--- src/rtl/bnn_pkg.sv ---
// Shared defaults and FSM encoding for the psum sign packer.
package bnn_pkg;

    localparam int WIDTH_DEF = 14;
    localparam int O_CH_DEF  = 64;
    localparam int OUT_W_DEF = 18;
    localparam int ACC_W_DEF = WIDTH_DEF + 4;

    function automatic int num_words(input int o_ch, input int out_w);
        return (o_ch + out_w - 1) / out_w;
    endfunction

    localparam int NW_DEF = num_words(O_CH_DEF, OUT_W_DEF);

    typedef enum logic [1:0] {
        ST_IDLE  = 2'd0,
        ST_ACCUM = 2'd1,
        ST_EMIT  = 2'd2
    } state_t;

endpackage

--- src/rtl/psum_sign_packer_sat_acc.sv ---
// One output channel: saturating psum accumulator plus the registered sign bit.
module sat_acc #(
    parameter int WIDTH = 14,
    parameter int ACC_W = 18
) (
    input  logic             clk_in,
    input  logic             rst_in,
    input  logic             load,
    input  logic             accum,
    input  logic             last,
    input  logic [WIDTH-1:0] psum,
    input  logic [ACC_W-1:0] thr,
    output logic             sign
);

    localparam logic [ACC_W-1:0] ACC_MAX = {1'b0, {(ACC_W-1){1'b1}}};
    localparam logic [ACC_W-1:0] ACC_MIN = {1'b1, {(ACC_W-1){1'b0}}};

    logic [ACC_W-1:0] acc_q;
    logic [ACC_W-1:0] base;
    logic [ACC_W-1:0] ext;
    logic [ACC_W-1:0] acc_nx;
    logic [ACC_W:0]   sum_w;

    function automatic logic [ACC_W-1:0] sat(input logic [ACC_W:0] w);
        if (w[ACC_W] != w[ACC_W-1])
            return w[ACC_W] ? ACC_MIN : ACC_MAX;
        return w[ACC_W-1:0];
    endfunction

    // The first beat of a set overwrites rather than adds, so no clear cycle is needed.
    assign base   = load ? '0 : acc_q;
    assign ext    = ACC_W'($signed(psum));
    assign sum_w  = {base[ACC_W-1], base} + {ext[ACC_W-1], ext};
    assign acc_nx = sat(sum_w);

    // Sign of a saturating acc-thr equals the exact signed comparison.
    always_ff @(posedge clk_in or negedge rst_in) begin
        if (!rst_in) begin
            acc_q <= '0;
            sign  <= 1'b0;
        end else begin
            if (load || accum)
                acc_q <= acc_nx;
            if (last)
                sign <= ($signed(acc_nx) >= $signed(thr));
        end
    end

endmodule

--- src/rtl/psum_sign_packer.sv ---
// Accumulates multi-pass psums per channel and emits packed sign bits as OUT_W words.
// Optional per-channel threshold: define PSUM_SIGN_PACKER_BIAS_EN to add bias_in.
module psum_sign_packer
    import bnn_pkg::*;
#(
    parameter int WIDTH = WIDTH_DEF,
    parameter int O_CH  = O_CH_DEF,
    parameter int OUT_W = OUT_W_DEF,
    parameter int ACC_W = WIDTH + 4
) (
    input  logic                  clk_in,
    input  logic                  rst_in,
    input  logic [O_CH*WIDTH-1:0] psum_in,
    input  logic                  psum_valid_in,
    output logic                  psum_ready_out,
    input  logic [7:0]            pass_num_in,
`ifdef PSUM_SIGN_PACKER_BIAS_EN
    input  logic [O_CH*WIDTH-1:0] bias_in,
`endif
    output logic [OUT_W-1:0]      act_out,
    output logic                  act_valid_out,
    input  logic                  act_ready_in,
    output logic                  act_last_out
);

    localparam int NW = num_words(O_CH, OUT_W);
    localparam int PW = NW * OUT_W;
    localparam int IW = (NW > 1) ? $clog2(NW) : 1;

    state_t          state;
    logic [7:0]      count;
    logic [7:0]      total;
    logic [IW-1:0]   widx;
    logic            act_valid_q;
    logic            act_last_q;
    logic [O_CH-1:0] s_q;

    logic            beat;
    logic            ld;
    logic            acc_en;
    logic            last_beat;
    logic            xfer;
    logic [7:0]      total_first;
    logic [PW-1:0]   padded;
    logic [OUT_W-1:0] word;

    assign psum_ready_out = (state != ST_EMIT);
    assign beat        = psum_valid_in && psum_ready_out;
    assign ld          = beat && (state == ST_IDLE);
    assign acc_en      = beat && (state == ST_ACCUM);
    assign total_first = (pass_num_in == 8'd0) ? 8'd1 : pass_num_in;
    assign last_beat   = ld ? (total_first == 8'd1)
                            : (acc_en && ((count + 8'd1) == total));
    assign xfer        = act_valid_q && act_ready_in;

`ifdef PSUM_SIGN_PACKER_BIAS_EN
    logic [O_CH*WIDTH-1:0] bias_q;

    always_ff @(posedge clk_in or negedge rst_in) begin
        if (!rst_in)
            bias_q <= '0;
        else if (ld)
            bias_q <= bias_in;
    end
`endif

    for (genvar k = 0; k < O_CH; k++) begin : g_ch
        logic [ACC_W-1:0] thr;
`ifdef PSUM_SIGN_PACKER_BIAS_EN
        // A single-pass set has its bias only on the live input, not yet in bias_q.
        assign thr = ACC_W'($signed(ld ? bias_in[WIDTH*(O_CH-k)-1 -: WIDTH]
                                       : bias_q[WIDTH*(O_CH-k)-1 -: WIDTH]));
`else
        assign thr = '0;
`endif
        sat_acc #(
            .WIDTH (WIDTH),
            .ACC_W (ACC_W)
        ) u_acc (
            .clk_in (clk_in),
            .rst_in (rst_in),
            .load   (ld),
            .accum  (acc_en),
            .last   (last_beat),
            .psum   (psum_in[WIDTH*(O_CH-k)-1 -: WIDTH]),
            .thr    (thr),
            .sign   (s_q[k])
        );
    end

    always_ff @(posedge clk_in or negedge rst_in) begin
        if (!rst_in) begin
            state       <= ST_IDLE;
            count       <= '0;
            total       <= '0;
            widx        <= '0;
            act_valid_q <= 1'b0;
            act_last_q  <= 1'b0;
        end else begin
            case (state)
                ST_IDLE: begin
                    if (ld) begin
                        total <= total_first;
                        count <= 8'd1;
                        if (last_beat) begin
                            state       <= ST_EMIT;
                            widx        <= '0;
                            act_valid_q <= 1'b1;
                            act_last_q  <= (NW == 1);
                        end else begin
                            state <= ST_ACCUM;
                        end
                    end
                end
                ST_ACCUM: begin
                    if (acc_en) begin
                        count <= count + 8'd1;
                        if (last_beat) begin
                            state       <= ST_EMIT;
                            widx        <= '0;
                            act_valid_q <= 1'b1;
                            act_last_q  <= (NW == 1);
                        end
                    end
                end
                ST_EMIT: begin
                    if (xfer) begin
                        if (widx == IW'(NW - 1)) begin
                            state       <= ST_IDLE;
                            widx        <= '0;
                            act_valid_q <= 1'b0;
                            act_last_q  <= 1'b0;
                        end else begin
                            widx       <= widx + IW'(1);
                            act_last_q <= ((widx + IW'(1)) == IW'(NW - 1));
                        end
                    end
                end
                default: state <= ST_IDLE;
            endcase
        end
    end

    // Channel 0 lands at the MSB of word 0; the tail of the last word stays zero.
    always_comb begin
        padded = '0;
        for (int k = 0; k < O_CH; k++)
            padded[PW-1-k] = s_q[k];
    end

    always_comb begin
        word = '0;
        for (int i = 0; i < NW; i++)
            if (widx == IW'(i))
                word = padded[PW-1-OUT_W*i -: OUT_W];
    end

    assign act_out       = act_valid_q ? word : '0;
    assign act_valid_out = act_valid_q;
    assign act_last_out  = act_last_q;

endmodule

--- config.mk ---
export PLATFORM = ihp-sg13g2
export DESIGN_NAME = psum_sign_packer
export DESIGN_NICKNAME = d
export VERILOG_FILES = /design/src/rtl/bnn_pkg.sv /design/src/rtl/psum_sign_packer_sat_acc.sv /design/src/rtl/psum_sign_packer.sv
export SDC_FILE = /design/constraint.sdc
export NUM_CORES = 2
export LEC_CHECK = 0
export BUFFER_PORTS_ARGS = -buffer_cell sg13g2_buf_1
export CORE_MARGIN = 22
export CORE_UTILIZATION = 55
export CTS_CLUSTER_SIZE = 7
export DETAILED_ROUTE_END_ITERATION = 8
export PLACE_DENSITY = 0.74
export SETUP_SLACK_MARGIN = 0.15
export SLEW_MARGIN = 40
export SYNTH_ARGS = -nofsm -noshare
export SYNTH_HDL_FRONTEND = slang
export SYNTH_SLANG_ARGS = --single-unit
--- constraint.sdc ---
create_clock -name clk_in -period 4.5 [get_ports clk_in]
set_input_delay 0.225 -clock clk_in [delete_from_list [all_inputs] [get_ports clk_in]]
set_output_delay 0.225 -clock clk_in [all_outputs]
set_load 0.02 [all_outputs]
======== Word level (Yosys, flattened, before mapping) ========
Index checks and enable logic that the tools add are counted.
operators by class
  add/sub/neg operators ................... 66
  multipliers ............................. 0
  div/mod/pow operators ................... 0
  $lt $le $gt $ge ......................... 64
  eq/ne operators ......................... 78
  shift-type cells ........................ 0
  multiplexer cells ....................... 355
  bitwise operators ....................... 0
  reduce and logical (&&, ||, !) cells .... 16
operators with widths
  operator                                                                 count
  18-bit two-way mux                                                       261
  18-bit by 14-bit adder with 19-bit output                                64
  18-bit by 1-bit >= comparator with 1-bit output, second input constant   64
  1-bit two-way mux                                                        75
  1-bit inequality test                                                    64
  8-bit two-way mux                                                        3
  2-bit two-way mux                                                        11
  8-bit one-hot mux with 2 select lines                                    1
  2-bit one-hot mux with 3 select lines                                    2
  5-bit AND reduction                                                      2
  8-bit by 1-bit adder with 8-bit output, second input constant            1
  2-bit equality test, second input constant                               4
  8-bit by 1-bit equality test with 1-bit output, second input constant    1
  8-bit equality test                                                      1
  8-bit logical NOT                                                        1
  2-bit inequality test, second input constant                             4
  1-bit one-hot mux with 3 select lines                                    2
  1-bit logical AND                                                        5
  2-bit by 1-bit equality test with 1-bit output, second input constant    2
  2-bit logical NOT                                                        2
  2-bit by 1-bit inequality test with 1-bit output, second input constant  2
  4-bit AND reduction                                                      1
  3-bit AND reduction                                                      1
  3-bit nonzero test                                                       1
  4 further kinds                                                          4
word-level totals
  register bits ........................... 1238
  bits in latches ......................... 0
  bits in writable memories ............... 0
  ROM bits ................................ 0
  input port bits ......................... 908
  output and inout bits ................... 21
  logic and storage cells ................. 713
  memories ................................ 0

======== Depth between registers and ports, before layout ========
  depth after elaboration ................. 9
  mapped depth ............................ 25
  mapped depth without buffers ............ 14

======== Cells and area by module ========
From an unflattened synthesis, not the netlist that was laid out.
unflattened totals
  cells, all modules ...................... 27459
  area total of the unflattened synthesis .. 314660.2 µm²
modules (own cells, without submodules)
  module                       instances  cells an instance  area each (µm²)
  sat_acc (g_ch[0].u_acc ...)  63         425                4854.8
  sat_acc (g_ch[9].u_acc)      1          497                5752.9
  psum_sign_packer             1          187                3056.9

======== Worst setup path before layout ========
No wires, ideal clock.
  path type ............................... in2reg
  from .................................... in psum_in[476]
  to ...................................... reg g_ch[29].u_acc.acc_q[16]
  setup time .............................. 126 ps
  arrival ................................. 2281 ps
  setup slack ............................. 2093 ps
  cell stages on the path ................. 22
  buffers on the path ..................... 8
  cell sequence ........................... buf_8 a21o_1 a221oi_1 buf_2 o21ai_1 a221oi_1 buf_2 o21ai_1 buf_4 a221oi_1 buf_2 nand2_2 a221oi_1 o21ai_1 buf_4 or2_1 buf_4 or2_1 buf_4 o21ai_1 a21o_1 a22oi_1
on the way
  word-level cells in the longest chain between the ends .. 4
ends and longest elaborated chain
  what                                                         RTL line                                                        text
  start, declared                                              psum_sign_packer.sv:13                                          input logic [O_CH*WIDTH-1:0] psum_in,
  18-bit by 14-bit adder with 19-bit output *                  psum_sign_packer_sat_acc.sv:34                                  assign sum_w = {base[ACC_W-1], base} + {ext[ACC_W-1], ext};
  18-bit two-way mux or 1-bit inequality test (tied branches)  psum_sign_packer_sat_acc.sv:27, psum_sign_packer_sat_acc.sv:26
  18-bit two-way mux or 1-bit two-way mux (tied branches)      psum_sign_packer_sat_acc.sv:26                                  if (w[ACC_W] != w[ACC_W-1])
  18-bit two-way mux *                                         psum_sign_packer_sat_acc.sv:28                                  return w[ACC_W-1:0];
  end signal, assigned                                         psum_sign_packer_sat_acc.sv:44                                  acc_q <= acc_nx;
  end, declared                                                psum_sign_packer_sat_acc.sv:19                                  logic [ACC_W-1:0] acc_q;
Every way passes the cells marked *; elsewhere a longest branch is shown, timed or not. The select of a mux whose other input is x is not followed.
A chain may end at the register's enable or synchronous reset.

======== Final worst setup path ========
  from .................................... reg state[0]
  to ...................................... reg g_ch[0].u_acc.acc_q[0]
on the way
  word-level cells in the longest chain between the ends .. 8
ends and longest elaborated chain
  what                                                         RTL line                                                        text
  start, declared                                              psum_sign_packer.sv:30                                          state_t state;
  start signal, assigned                                       psum_sign_packer.sv:93                                          state <= ST_IDLE;
  start signal, assigned                                       psum_sign_packer.sv:106                                         state <= ST_EMIT;
  start signal, assigned                                       psum_sign_packer.sv:111                                         state <= ST_ACCUM;
  2-bit inequality test                                        psum_sign_packer.sv:47                                          assign psum_ready_out = (state != ST_EMIT);
  1-bit logical AND                                            psum_sign_packer.sv:48                                          assign beat = psum_valid_in && psum_ready_out;
  1-bit logical AND                                            psum_sign_packer.sv:49                                          assign ld = beat && (state == ST_IDLE);
  18-bit two-way mux                                           psum_sign_packer_sat_acc.sv:32                                  assign base = load ? '0 : acc_q;
  18-bit by 14-bit adder with 19-bit output                    psum_sign_packer_sat_acc.sv:34
  18-bit two-way mux or 1-bit inequality test (tied branches)  psum_sign_packer_sat_acc.sv:27, psum_sign_packer_sat_acc.sv:26
  18-bit two-way mux or 1-bit two-way mux (tied branches)      psum_sign_packer_sat_acc.sv:26
  18-bit two-way mux                                           psum_sign_packer_sat_acc.sv:28
  end signal, assigned                                         psum_sign_packer_sat_acc.sv:44
  end, declared                                                psum_sign_packer_sat_acc.sv:19
Several ways; a longest one is shown, not always the timed one. The select of a mux whose other input is x is not followed.

==> results.yml <==
global_route:
  grt_pass1_vias: 115000
  grt_pass1_wl_um: 792000
  grt_usage_pct: 14.2
  grt_remaining_overflow: 0
  grt_antenna_before_repair: 40
  grt_max_degree: 17
place:
  dpl.hpwl_um: 404000
  routabilityCongestion: 0.557
  io_buffer_count: 928
route:
  route.metal3.wl_um: 233000
  wl_per_cell_um: 28.6
  ant_nets: 0
  first_pass_iters: 5
  drt_iter0_drc: 8054
  dr_wl_metal4_um: 35800
  vias: 121000
  vias_per_cell: 6.63
  drc: 0
  finalWirelength_um: 522000
  wl_metal2_um: 253000
power_and_ir_drop:
  peakVddDrop_uv: 9190
  clockPowerShare_pct: 17.3
  power_density_nw_per_um2: 292
  power_mw: 67.7
  pwr-share-comb_pct: 44.5
  p_int_mw: 43.6
  swShare_pct: 35.6
  cellLeakagePower_nw: 11700
  p_seq_share_pct: 38.2
  power.switching_mw: 24.1
clock_tree:
  cts.htree.levels: 5
  numCtsBuffers: 226
  insertion_delay_ns: 0.46
  cts_root_buf: "buf_16"
  clock_sink_count: 1238
  clkSlewWorstSetupHoldPaths_ns: 0.02
  cts_tree: "done"
  clk_path_buf_depth: 4
  cts_resized: 0
cells_and_area:
  syn_to_final_growth_pct: 6.31
  num-fill-cells: 21500
  layout-drive-gt1-share_pct: 2.32
  nets: 19100
synthesis:
  synth_area_leaders: "dfrbpq_1, xnor2_1, o21ai_1, nand2_1, buf_1"
  yosysMostFrequentCell: "nand2_1"
  synth_cell_types: 40
  synth.top_cell.area_share_pct: 27.8
  yosys_warnings: 1
  synth_common_cells: "nand2_1, buf_1, o21ai_1"
  synth_top_flop_cell: "dfrbpq_1"
  synthCells: 17900
  syn_area_per_cell_um2: 12.2
  synth.cell_area_um2: 218000
  synth_top_cell_by_area: "dfrbpq_1"
  ys_ff_latch: 1238
  syn_nets: 18800
  yosysSeqAreaShare_pct: 27.8
worst_hold_path:
  min_path_cells: 5
  holdPathEnd: "g_ch[52].u_acc.acc_q[12]"
  hold_class: "primary input to flop"
  worst_hold_startpoint: "psum_in[166]"
worst_setup_path:
  rr_endpoint: "g_ch[0].u_acc.acc_q[0]"
  startpoint_type: "flop"
  end_kind: "flop"
  crit_arrival_ns: 4.14
  ff2ff_setup_slack_ns: 0.70
  r2r_cells: 15
  required_ns: 4.84
  path_max_fanout: 8
  reg2reg_from: "state[0]"
  path_class: "flop to flop"
die:
  rows: 166
  coreArea_um2: 395000
  die_w_um: 674
  n_tap_cell: 0
  die_h_um: 674
  initial_utilization_pct: 55.2
  die_area_um2: 454000
  io_pins: 929
timing:
  setup_viol: 0
  finalClockSkew_ns: 0.0147
  fin_setup_tns_ns: 0
  timing.hold.ws_ns: 0.183
  max_freq_mhz: 263
  hold_violations: 0
  worst_pin_slew_ns: 0.799
  fin_crit_sh_pct: 84.4
  fanout_violations: 1
  drv_slew: 0
  slew_headroom_pct: 68.1
  rsz0062_at_grt: "false"
  fin_crit_ns: 3.80
status:
  violations: "max-fanout violations"
  status: "complete, but fails checks"
flow_run:
  maxCapViolations: 0
[kinds of logic after synthesis]
logic type	after synthesis	share of synthesized area (%)
compound gates	4739	21.7
xor+xnor	1620	10.8
buf+inv	3973	14.7
flops	1238	27.8
mux	138	1.24
simple gates	6176	23.8
[layout by cell type, fill, tap and decap left out, types with 196 or more instances in the layout]
cell	count
nand2b_1	196
nor3_1	357
dlygate4sd3_1	757
nand2_1	2407
o21ai_1	2007
a21oi_1	1296
dfrbpq_1	1238
buf_1	2149
inv_1	1128
a221oi_1	296
a21o_1	312
xnor2_1	1355
nor2_1	1159
nand3_1	569
and2_1	335
a22oi_1	789
xor2_1	265
or2_1	292
buf_16	241
[state kept, by name, summed over array words and instances, names as in the netlist]
register and flops:
act_last_out 1, widx 2, act_valid_out 1, g_ch.u_acc.sign 64, total 8, state 2, g_ch.u_acc.acc_q 1152, count 8
[metrics by stage]
stage          setup WS, ns  utilization [%]  cell area, um^2  cells
6_report              0.702             58.7           232000  18300
5_1_grt               0.264             58.7           232000  18300
4_1_cts               0.635             58.7           232000  18300
3_5_place_dp          0.600             52.8           209000  17300
3_3_place_gp          0.702             52.8           209000  17300
2_1_floorplan          2.09                -           218000  17900
[power groups by stage]
stage	Sequential (mW)	Combinational (mW)	Clock [mW]
6_report	25.8	30.1	11.7
5_1_grt	26.4	33.4	12.2
4_1_cts	25.8	29.5	11.7
3_5_place_dp	25.8	28.8	0
3_3_place_gp	25.8	28.1	0
2_1_floorplan	22.6	29.1	0
[critical path, stage by stage, from the launching register on]
cell	delay (ns)
dfrbpq_1	0.20
inv_1	0.33
nand2_2	0.31
buf_1	0.29
buf_1	0.26
a21oi_2	0.13
nor4_1	0.19
o21ai_1	0.16
nand2_2	0.09
nand3_1	0.17
a22oi_1	0.20
nor2_2	0.11
nor4_1	0.67
nand2_1	0.40
o21ai_1	0.09
a21o_1	0.08
[how the worst max path moves through the flow]
| stage | from | cells after the start | slack [ns] | endpoint |
|---|---|---|---|---|
| after floorplan | psum_in[476] | 22 | 2.09 | g_ch[29].u_acc.acc_q[16] |
| after global placement | psum_valid_in | 19 | 0.70 | g_ch[56].u_acc.acc_q[0] |
| after detailed placement | psum_valid_in | 19 | 0.60 | g_ch[56].u_acc.acc_q[0] |
| after CTS | state[0] | 18 | 0.64 | g_ch[56].u_acc.acc_q[0] |
| after global routing | state[0] | 18 | 0.26 | g_ch[56].u_acc.acc_q[0] |
| final | state[0] | 15 | 0.70 | g_ch[0].u_acc.acc_q[0] |
[area by class of cell]
class | instances | area, um^2 | area share [%]
Sequential cell | 1238 | 60600 | 26.1
Timing Repair Buffer | 2967 | 28600 | 12.3
Clock buffer | 241 | 10900 | 4.71
Inverter | 1133 | 6190 | 2.67
Clock inverter | 1 | 5.44 | 0.00235
Antenna cell | 9 | 49.0 | 0.0211
Multi-Input combinational cell | 12700 | 126000 | 54.1
[metal layers]
layer	GRT usage (%)	share of wire, %
Metal2	34.0	48
Metal3	22.8	45
Metal4	1.00	6.8
Metal5	0	0.15
[repair_timing]
item / CTS / global route
setup buffers: 0 / 0
hold endpoints to repair: 791 / 0
hold buffers: 757 / 0
No activity file was read; power rests on OpenSTA's default activity.
